==> src/rtl/opc_boot_ctrl.sv <==
// Boot/run sequencer for the OPC CPU: loads a byte stream into the shared 4K x 8 RAM, holds the CPU in reset, then hands it the bus.
// Optional load checksum verification is enabled by defining BOOT_CHECKSUM_EN.
module opc_boot_ctrl #(
  parameter logic [11:0] BOOT_ADDR   = 12'h000,
  parameter int unsigned HOLD_CYCLES = 4
) (
  input  logic        clk,
  input  logic        reset_b,
  input  logic        ld_start,
  input  logic        run_req,
  input  logic        ld_valid,
  input  logic [7:0]  ld_data,
  input  logic        ld_last,
  output logic        ld_ready,
  input  logic [11:0] cpu_address,
  input  logic        cpu_rnw,
  input  logic [7:0]  cpu_dout,
  output logic [7:0]  cpu_din,
  output logic        cpu_reset_b,
  output logic [11:0] mem_address,
  output logic [7:0]  mem_wdata,
  output logic        mem_we,
  input  logic [7:0]  mem_rdata,
  output logic        busy,
  output logic        done,
  output logic        err
);

  typedef enum logic [1:0] {
    IDLE = 2'd0,
    LOAD = 2'd1,
    HOLD = 2'd2,
    RUN  = 2'd3
  } state_t;

  localparam logic [3:0] HOLD_INIT = 4'(HOLD_CYCLES - 1);
  localparam logic [11:0] TOP_ADDR = 12'hFFF;

  state_t      state;
  logic [11:0] ptr;
  logic [3:0]  hold_cnt;
  logic        accept;
  logic        sum_ok;

  assign accept = ld_ready & ld_valid;

`ifdef BOOT_CHECKSUM_EN
  logic [7:0] sum;
  logic [7:0] sum_nxt;

  // The last byte is included, so a good image sums to zero.
  assign sum_nxt = sum + ld_data;
  assign sum_ok  = (sum_nxt == 8'h00);

  always_ff @(posedge clk) begin
    if (!reset_b) begin
      sum <= 8'h00;
    end else if ((state == IDLE || state == RUN) && ld_start) begin
      sum <= 8'h00;
    end else if (accept) begin
      sum <= sum_nxt;
    end
  end
`else
  assign sum_ok = 1'b1;
`endif

  // Outputs are registered alongside each transition so they track the state exactly.
  always_ff @(posedge clk) begin
    if (!reset_b) begin
      state       <= IDLE;
      ptr         <= BOOT_ADDR;
      hold_cnt    <= 4'd0;
      err         <= 1'b0;
      cpu_reset_b <= 1'b0;
      ld_ready    <= 1'b0;
      busy        <= 1'b0;
      done        <= 1'b0;
    end else begin
      case (state)
        IDLE: begin
          if (ld_start) begin
            state    <= LOAD;
            ptr      <= BOOT_ADDR;
            err      <= 1'b0;
            ld_ready <= 1'b1;
            busy     <= 1'b1;
          end else if (run_req) begin
            state    <= HOLD;
            hold_cnt <= HOLD_INIT;
            busy     <= 1'b1;
          end
        end
        LOAD: begin
          if (accept) begin
            // Saturate at the top so a runaway stream never overwrites low memory.
            if (ptr != TOP_ADDR) begin
              ptr <= ptr + 12'd1;
            end
            if (ld_last && sum_ok) begin
              state    <= HOLD;
              hold_cnt <= HOLD_INIT;
              ld_ready <= 1'b0;
            end else if (ld_last || ptr == TOP_ADDR) begin
              state    <= IDLE;
              err      <= 1'b1;
              ld_ready <= 1'b0;
              busy     <= 1'b0;
            end
          end
        end
        HOLD: begin
          if (hold_cnt == 4'd0) begin
            state       <= RUN;
            cpu_reset_b <= 1'b1;
            busy        <= 1'b0;
            done        <= 1'b1;
          end else begin
            hold_cnt <= hold_cnt - 4'd1;
          end
        end
        RUN: begin
          if (ld_start) begin
            state       <= LOAD;
            ptr         <= BOOT_ADDR;
            err         <= 1'b0;
            cpu_reset_b <= 1'b0;
            done        <= 1'b0;
            ld_ready    <= 1'b1;
            busy        <= 1'b1;
          end
        end
        default: begin
          state <= IDLE;
        end
      endcase
    end
  end

  always_comb begin
    mem_address = ptr;
    mem_wdata   = ld_data;
    mem_we      = accept;
    cpu_din     = 8'h00;
    if (state == RUN) begin
      mem_address = cpu_address;
      mem_wdata   = cpu_dout;
      mem_we      = ~cpu_rnw;
      cpu_din     = mem_rdata;
    end
  end

endmodule
==> config.mk <==
export PLATFORM = ihp-sg13g2
export DESIGN_NAME = opc_boot_ctrl
export DESIGN_NICKNAME = d
export VERILOG_FILES = /design/src/rtl/opc_boot_ctrl.sv
export SDC_FILE = /design/constraint.sdc
export NUM_CORES = 1
export LEC_CHECK = 0
export BUFFER_PORTS_ARGS = -buffer_cell sg13g2_buf_2
export CAP_MARGIN = 30
export CORE_ASPECT_RATIO = 0.8
export CORE_UTILIZATION = 35
export DETAILED_ROUTE_END_ITERATION = 10
export SYNTH_ARGS = -nofsm -noshare
export SYNTH_HDL_FRONTEND = slang
export SYNTH_SLANG_ARGS = --single-unit
==> constraint.sdc <==
create_clock -name clk -period 2.82 [get_ports clk]
set_clock_uncertainty 0.05 [all_clocks]
set_input_delay 0.564 -clock clk [delete_from_list [all_inputs] [get_ports clk]]
set_output_delay 0.564 -clock clk [all_outputs]
set_load 0.02 [all_outputs]
==> results of run 1 <==
## cells in the final DEF (no fill, tap or decap), drive strengths merged, types with 3 or more instances in the layout
master	n
a21oi	24
nand3	4
mux2	18
and2	17
dfrbpq	22
buf	93
nand2	16
and3	6
a22oi	3
nor2b	3
and4	4
nor3	5
a21o	3
nand4	4
nor2	12
inv	10
tiehi	22
o21ai	23
## critical path, delay by kind of cell (launching register included)
family / cells / cell delay (ns)
buffers and inverters: 4 / 0.56
AND/OR/NAND/NOR: 2 / 0.24
flip-flops: 1 / 0.23
## state kept, by name, indices dropped and copies added (netlist names)
name,count
err,1
state,2
hold_cnt,4
busy,1
done,1
ld_ready,1
ptr,12
## per-layer routing
layer / track usage / vias up / part of all wire
Metal5: 0 / - / 0.0020
Metal4: 0 / 2 / 0.017
Metal3: 0.116 / 30 / 0.52
Metal2: 0.140 / 715 / 0.46
Metal1: - / 900 / -
## where the power goes
group / total [mW] / switching, mW / internal [mW]
registers: 0.497 / 0.0221 / 0.475
logic: 0.429 / 0.250 / 0.179
clock network: 0.139 / 0.0708 / 0.0675
## worst min path at each step
stage,cells past startpoint,startpoint,end,slack (ns)
final,2,err,err,0.24
after detailed placement,2,err,err,0.23
after global placement,2,err,err,0.23
after floorplan,1,hold_cnt[3],hold_cnt[3],0.22
after CTS,2,err,err,0.24
after global routing,1,hold_cnt[3],hold_cnt[3],0.27
## area by class of cell
type / count / area [sq um]
Fill cell: 518 / 4290
Multi-Input combinational cell: 153 / 1610
Sequential cell: 22 / 1080
Timing Repair Buffer: 88 / 777
Tie cell: 22 / 160
Clock buffer: 5 / 72.6
Inverter: 8 / 43.5
Clock inverter: 2 / 10.9
## logic make-up (layout without fill, tap and decap cells)
| logic type | count (synthesis) | after routing | share of synthesized area |
|---|---|---|---|
| flip-flops | 22 | 22 | 0.370 |
| other | 1 | 22 | 0.00249 |
| XOR/XNOR | 1 | 1 | 0.00499 |
| buffers and inverters | 19 | 103 | 0.0736 |
| AND/OR/NAND/NOR | 80 | 80 | 0.261 |
| multiplexers | 18 | 18 | 0.112 |
| AO/OA/AOI/OAI | 54 | 54 | 0.176 |
==> run_results.csv, run 1 <==
group,metric,value,unit
run_status,status,"finished clean",
clock_network,htreeDepth,2,
timing,final.min_clock_period,1.84,ns
placement,place_ws,1.17,ns
hold_path,min_path_type,"reg2reg",
critical_path,cp-end-kind,"primary output",
yosys,synth_most_common_cell,"a21oi_1",
power_and_ir_drop,power_density,284,nW/um^2
timing,setup_slack,0.977,ns
route,drt-pass1-iter-count,4,
clock_network,cts_buffer_depth,2,
critical_path,cp-startpoint,"state[1]",
placement,dp.cells,293,
route,drc_errors,0,
finish,fin_nets,343,
timing,whs,0.240,ns
timing,slew_headroom,0.889,
clock_network,cts_resized,0,
critical_path,critical_path_required,2.21,ns
power_and_ir_drop,power.total,1.06,mW
grt,grt_pass1_wl,11400,um
power_and_ir_drop,peakVddDrop,2830,uV
die,initial_core_util,0.362,
clock_network,cts.sinks,22,
route,finalWirelength,7180,um
timing,final-setup-viol-count,0,
flow_run,maxCapViolations,0,
timing,rsz0062_at_grt,"false",
timing,maxSlewViolCount,0,
clock_network,hold_buffers,0,
die,design.core.area,8040,sq um
timing,tightest_slew,0.279,ns
finish,final_cell_count_no_fill,300,
route,wl_metal4,121,um
die,dieArea,16000,sq um
timing,post-route-period-util,0.654,
clock_network,cts_tree,"built",
die,taps,0,
yosys,synth_top_area_share,0.370,
critical_path,critPathLaunchType,"flip-flop",
grt,grt_pass1_vias,1768,
critical_path,crit_chain,"inv_1, nor2_1, buf_1, buf_1, and2_1, buf_2",
critical_path,reg2reg_from,"state[0]",
die,die_y,117,um
yosys,seq_area_frac_synth,0.370,
critical_path,cp_slowest_stage_delay,0.23,ns
die,ios,77,
finish,synthToLayoutAreaGrowth,28.9,%
route,wire_per_inst,23.9,um
yosys,avgSynthCellArea,14.9,sq um
placement,dp_hpwl,5880,um
critical_path,cp_common_cell,"buf_1",
yosys,synth_commonest_cells,"a21oi_1 (24), o21ai_1 (23), dfrbpq_1 (22), mux2_1 (18), and2_1 (17)",
timing,fmax,0.542,GHz
finish,fin_area,3750,sq um
yosys,synthCells,195,
route,antenna_left,0,
timing,setup_tns,0,ns
timing,hold_viol_final,0,
route,drt_iter0_markers,106,
route,metal2_length,3280,um
yosys,synthesis.area,2910,sq um
clock_network,cts_buffers,5,
grt,grt_max_degree,9,
die,rows,21,
power_and_ir_drop,leakage,279,nW
finish,drive_gt1_frac,0.280,
placement,routabilityCongestion,0.598,
critical_path,endpoint,"cpu_din[5]",
grt,grt_usage,0.0632,
clock_network,insertion_delay,0.19,ns
grt,antenna_found_initial,0,
critical_path,arrival,1.23,ns
route,vias,1647,
yosys,ys_ff_latch,22,
yosys,synth_flop_cell,"dfrbpq_1",
critical_path,reg2reg_depth,8,
critical_path,r2r_setup_slack,1.17,ns
timing,drv_fanout,0,
critical_path,crit_fanout,8,
yosys,netlist_top_cells_area,"dfrbpq_1 (37%), mux2_1 (11%), a21oi_1 (7.5%), o21ai_1 (7.2%), and2_1 (5.3%)",
finish,finish.utilization,0.467,
yosys,ys_types,32,
clock_network,cts_root_buf,"buf_4",
finish,diodes,0,
critical_path,worstReg2RegEnd,"ptr[9]",
placement,place_area,3670,sq um
route,route.metal3.wl,3760,um
clock_network,postCtsSetupBuffers,0,
yosys,synth.largest_area_cell,"dfrbpq_1",
critical_path,crit_type,"reg2out",
critical_path,crit_slowest_cell,"dfrbpq_1",
clock_network,clk_pin_slew_worst_paths,0.05,ns
die,die_x,137,um
yosys,synth_warnings,1,
grt,overflow,0,
route,vias_per_cell,5.49,
placement,numPortBuffers,76,
Note: power is estimated with default switching activity, not from simulation.
==> inputs of run 2 (changes only) <==
ABC_AREA = 1   (was default)
clock period = 1.87 ns   (was 2.82 ns; I/O delays follow)
==> run 2 against run 1 <==
Compared with the run above:
- die area decreased by 2.0%
- first-iteration DRC count shrank 34%
- power is 89% higher
- register-to-register slack lost 1.0 ns
- sequential share of layout area fell by 0.39 points
- worst setup slack got worse by 0.82 ns
- cell count increased by 7.7%
- combinational power is 120% higher
- sequential cell count unchanged
- worst hold slack worse by 0.00070 ns
- wire length shrank 8.4%
- critical endpoint is now ptr[5]
- highest routed layer is now Metal4
==> run_results.csv, run 2 <==
group,metric,value,unit
run_status,status,"finished clean",
clock_network,htreeDepth,2,
finish,top_regs,"ptr x12, hold_cnt x4, state x2",
yosys,synth.largest_area_cell,"dfrbpq_1",
clock_network,cts_tree,"built",
die,ios,77,
power_and_ir_drop,p_int,1.28,mW
die,dieArea,15600,sq um
finish,largest_register_ffs,12,
clock_network,clk_pin_slew_worst_paths,0.05,ns
power_and_ir_drop,power_frac_clock,0.101,
finish,fin_area,3810,sq um
power_and_ir_drop,power.switching,0.737,mW
clock_network,cts_root_buf,"buf_4",
die,rows,20,
power_and_ir_drop,peakVddDrop,7260,uV
critical_path,critPathLaunchType,"flip-flop",
finish,drive_gt1_frac,0.331,
power_and_ir_drop,power.total,2.02,mW
route,antenna_left,0,
clock_network,cts_buffers,5,
placement,dp_hpwl,5600,um
route,wire_per_inst,20.4,um
die,taps,0,
yosys,synthesis.area,2830,sq um
finish,synthToLayoutAreaGrowth,34.6,%
grt,grt_usage,0.0552,
route,vias_per_cell,5.07,
power_and_ir_drop,swShare,0.366,
critical_path,crit_chain,"nand2_2, nor3_2, nand4_1, nor3_2, nand2_2, nor2_2, nand3_1, nand2_2, inv_2, buf_1, nor2_1, nor3_2",
yosys,synth_xor_area_frac,0.00513,
grt,grt_max_degree,9,
die,design.core.area,7550,sq um
yosys,synthMuxAreaShare,0.0840,
yosys,ys_types,26,
critical_path,crit_cells,12,
finish,final_common_cell,"buf_2",
placement,routabilityCongestion,0.485,
critical_path,r2r_setup_slack,0.15,ns
route,drt_iter0_markers,70,
grt,antenna_found_initial,0,
yosys,synth-compound-area-share,0.131,
route,route.metal3.wl,3530,um
critical_path,crit_buf_inv,2,
clock_network,hold_buffers,0,
clock_network,cts_buffer_depth,2,
hold_path,min_path_type,"reg2reg",
timing,maxSlewViolCount,0,
route,vias,1638,
critical_path,arrival,1.73,ns
timing,final-setup-viol-count,0,
timing,tightest_slew,0.261,ns
yosys,yosys.area_share.simple,0.319,
yosys,ys_ff_latch,22,
finish,diodes,0,
finish,regMostFlops,"ptr",
critical_path,cp_slowest_stage_delay,0.23,ns
timing,drv_fanout,0,
critical_path,cp-end-kind,"flip-flop",
yosys,synth_top_area_share,0.381,
timing,final.min_clock_period,1.72,ns
timing,hold_viol_final,0,
clock_network,cts.sinks,22,
finish,finish.utilization,0.505,
placement,place_area,3690,sq um
power_and_ir_drop,power_density,529,nW/um^2
grt,grt_pass1_vias,1700,
critical_path,reg2reg_depth,12,
yosys,synth_most_common_cell,"nor2_1",
yosys,synth_comb_area_leader,"simple AND/OR/NAND/NOR gates",
timing,slew_headroom,0.896,
yosys,synth_commonest_cells,"nor2_1 (39), a21oi_1 (23), dfrbpq_1 (22), inv_1 (21), nand2_1 (20)",
yosys,seq_area_frac_synth,0.381,
critical_path,crit_fanout,7,
power_and_ir_drop,power_frac_comb,0.467,
critical_path,path_delay_family,"simple AND/OR/NAND/NOR gates",
critical_path,crit_slowest_cell,"dfrbpq_1",
die,initial_core_util,0.375,
route,finalWirelength,6580,um
yosys,synth_warnings,1,
finish,final_cell_mix,"buf_2 (78), nor2_1 (39), inv_1 (23), a21oi_1 (23), tiehi (22)",
yosys,netlist_top_cells_area,"dfrbpq_1 (38%), nor2_1 (10%), mux2_1 (7.7%), a21oi_1 (7.4%), nand2_1 (5.1%)",
power_and_ir_drop,pwr-share-seq,0.432,
die,die_x,136,um
grt,overflow,0,
grt,grt_pass1_wl,9960,um
yosys,synth_flop_cell,"dfrbpq_1",
yosys,synthCells,209,
flow_run,maxCapViolations,0,
route,dr.max_layer_used,"Metal4",
power_and_ir_drop,leakage,247,nW
route,drc_errors,0,
route,metal2_length,2990,um
die,die_y,115,um
clock_network,insertion_delay,0.19,ns
timing,fmax,0.583,GHz
route,drt-pass1-iter-count,4,
timing,post-route-period-util,0.918,
critical_path,critical_path_required,1.89,ns
hold_path,holdPathStages,2,
critical_path,crit_type,"reg2reg",
finish,fin_nets,366,
route,wl_metal4,61,um
yosys,avgSynthCellArea,13.5,sq um
placement,numPortBuffers,76,
-- run 2: area by class of cell --
class                   instances  area (sq um)
clock buffers                   5          72.6
clock inverters                 2          10.9
fillers                       469          3740
inverters                      24           140
multi-input cells             154          1520
flip-flops and latches         22          1080
tie cells                      22           160
repair buffers                 94           824
-- run 2: through the flow --
stage | TNS (ns) | setup slack, ns | hold WS (ns) | cells
finish | 0 | 0.154 | 0.239 | 323
global route | -0.0267 | -0.0220 | 0.250 | 323
CTS | 0 | 0.0984 | 0.237 | 318
detailed placement | 0 | 0.100 | 0.225 | 311
global placement | 0 | 0.258 | 0.225 | 311
floorplan | 0 | 0.461 | 0.212 | 230
-- run 2: worst paths after layout --
path	startpoint	endpoint
setup reg to reg	ptr[1]	ptr[5]
hold reg to reg	ptr[7]	ptr[7]
hold / removal	ptr[7]	ptr[7]
setup / recovery	ptr[1]	ptr[5]
-- run 2: what timing repair did --
item | 4_1_cts | 5_1_grt
setup buffers | 0 | 5
setup endpoints to repair | 0 | 8
gates resized for setup | 0 | 1
-- run 2: power groups by stage --
stage	Sequential [mW]	Clock (mW)	Combinational, mW
6_report	0.870	0.204	0.941
3_3_place_gp	0.876	0	0.942
2_1_floorplan	0.877	0	0.664
5_1_grt	0.882	0.232	1.04
3_5_place_dp	0.878	0	0.942
4_1_cts	0.870	0.212	0.948
-- run 2: routing by layer --
metal   up-vias  track usage
Metal3       14        0.107
Metal2      711        0.114
Metal4        0            0
Metal5        -            0
Metal1      913            -
-- run 2: worst register-to-register path, stage delays in order, from the launching register on --
cell and delay, ns:
dfrbpq_1 0.23, nand2_2 0.09, nor3_2 0.14, nand4_1 0.21, nor3_2 0.16, nand2_2 0.09, nor2_2 0.08, nand3_1 0.10
nand2_2 0.11, inv_2 0.09, buf_1 0.11, nor2_1 0.09, nor3_2 0.04
-- run 2: logic make-up (layout without fill, tap and decap cells) --
kind of cell / after synthesis / in the layout
AND/OR/NAND/NOR: 102 / 102
AO/OA/AOI/OAI: 38 / 38
buffers and inverters: 32 / 125
flip-flops: 22 / 22
multiplexers: 13 / 13
other: 1 / 22
XOR/XNOR: 1 / 1
==> inputs of run 3 (changes only) <==
CELL_PAD_IN_SITES_DETAIL_PLACEMENT = 0   (was default)
CELL_PAD_IN_SITES_GLOBAL_PLACEMENT = 1   (was default)
PLACE_DENSITY_LB_ADDON = 0.1   (was default)
==> run 3 against run 2 <==
Compared with the run above:
- sequential share of layout area is essentially flat
- sequential power barely moved
- via count decreased by 2.2%
- combinational power increased by 0.5%
- first-iteration DRC count is 41% lower
- cell area hardly changed
- worst hold slack got worse by 0.00093 ns
- cell count down 0.31%
- wire length grew 1.3%
- largest cell class unchanged
- largest power group unchanged
- highest routed layer unchanged
==> run_results.csv, run 3 (synthesized netlist as in run 2, its figures left out) <==
group,metric,value,unit
placement,dp_hpwl,5640,um
route,drc_errors,0,
route,wl_metal4,2,um
route,antenna_left,0,
route,wire_per_inst,20.7,um
clock_network,cts_tree,"built",
finish,regMostFlops,"ptr",
clock_network,cts.sinks,22,
placement,numPortBuffers,76,
clock_network,htreeDepth,2,
die,die_y,115,um
critical_path,critPathLaunchType,"flip-flop",
critical_path,crit_buf_inv,2,
timing,slew_headroom,0.891,
finish,final_cell_mix,"buf_2 (78), nor2_1 (39), inv_1 (23), a21oi_1 (23)",
placement,routabilityCongestion,0.483,
critical_path,cp_slowest_stage_delay,0.23,ns
die,dieArea,15600,sq um
timing,final.min_clock_period,1.71,ns
critical_path,cp_common_cell,"nand2_2",
power_and_ir_drop,leakage,247,nW
critical_path,crit_slowest_cell,"dfrbpq_1",
timing,hold_viol_final,0,
finish,diodes,0,
finish,finish.utilization,0.505,
critical_path,crit_chain,"nand2_2, nor3_2, nand4_1, buf_2, nor3_2, nand2_2, nor2_2, nand3_1, nand2_2, buf_2, nand2_1, a21oi_2",
finish,drive_gt1_frac,0.332,
die,ios,77,
clock_network,cts_buffers,5,
clock_network,cts_resized,0,
die,initial_core_util,0.375,
route,metal2_length,3100,um
die,taps,0,
die,rows,20,
route,drt-pass1-iter-count,4,
grt,antenna_found_initial,0,
finish,top_regs,"ptr x12, hold_cnt x4, state x2",
route,vias,1602,
power_and_ir_drop,peakVddDrop,3900,uV
die,design.core.area,7550,sq um
critical_path,path_delay_family,"simple AND/OR/NAND/NOR gates",
grt,grt_pass1_vias,1613,
critical_path,crit_fanout,8,
route,vias_per_cell,4.98,
clock_network,cts_buffer_depth,2,
placement,place_area,3700,sq um
critical_path,critical_path_required,1.89,ns
finish,fin_nets,365,
power_and_ir_drop,power_density,532,nW/um^2
timing,drv_fanout,0,
flow_run,maxCapViolations,0,
critical_path,arrival,1.73,ns
critical_path,crit_type,"reg2reg",
grt,grt_usage,0.0556,
power_and_ir_drop,power.total,2.03,mW
run_status,status,"finished clean",
clock_network,insertion_delay,0.19,ns
finish,synthToLayoutAreaGrowth,34.6,%
critical_path,cp-end-kind,"flip-flop",
route,drt_iter0_markers,41,
grt,overflow,0,
timing,maxSlewViolCount,0,
finish,fin_area,3810,sq um
timing,fmax,0.584,GHz
timing,tightest_slew,0.274,ns
hold_path,min_path_type,"reg2reg",
route,finalWirelength,6670,um
timing,post-route-period-util,0.915,
grt,grt_max_degree,9,
finish,final_common_cell,"buf_2",
timing,final-setup-viol-count,0,
die,die_x,136,um
clock_network,cts_root_buf,"buf_4",
route,route.metal3.wl,3560,um
finish,largest_register_ffs,12,
clock_network,clk_pin_slew_worst_paths,0.05,ns
grt,grt_pass1_wl,9880,um
-- run 3: stage by stage --
step | hold slack [ns] | TNS, ns | setup WS [ns] | std cells
after global placement | 0.230 | 0 | 0.250 | 312
final | 0.238 | 0 | 0.158 | 322
after global routing | 0.248 | -0.0212 | -0.00671 | 322
after detailed placement | 0.227 | 0 | 0.162 | 312
after floorplan | 0.212 | 0 | 0.461 | 230
after CTS | 0.239 | 0 | 0.129 | 319
-- run 3: layout make-up --
type                       count  area (sq um)
clock inverter                 2          10.9
clock buffer                   5          72.6
inverter                      24           140
timing repair buffer          93           824
sequential                    22          1080
tie                           22           160
multi-input combinational    154          1520
fill                         478          3740
-- run 3: layer usage --
layer,vias up,global-route usage,share of wire
Metal1,904,-,-
Metal2,694,0.116,0.47
Metal3,4,0.106,0.53
Metal4,0,0,0.00030
Metal5,-,0,0
-- run 3: final timing paths --
kind	startpoint	to	slack, ns	cells past startpoint
setup / recovery	ptr[0]	ptr[9]	0.16	12
hold / removal	ptr[7]	ptr[7]	0.24	2
setup reg to reg	ptr[0]	ptr[9]	0.16	12
hold reg to reg	ptr[7]	ptr[7]	0.24	2
-- run 3: repair_timing --
item,4_1_cts,5_1_grt
setup buffers,0,3
endpoints found under the setup margin,0,7
hold buffers,0,0
-- run 3: worst reg2reg max path, delay by kind of cell (launching register included) --
kind                   cells  stage delay [ns]
AOI/OAI and AO/OA          1             0.07
and+or+nand+nor            9             0.96
buffers and inverters      2             0.29
DFF                        1             0.23
-- run 3: power by group --
part | internal (mW) | switching (mW)
Clock | 0.102 | 0.107
Sequential | 0.800 | 0.0705
Combinational | 0.378 | 0.568
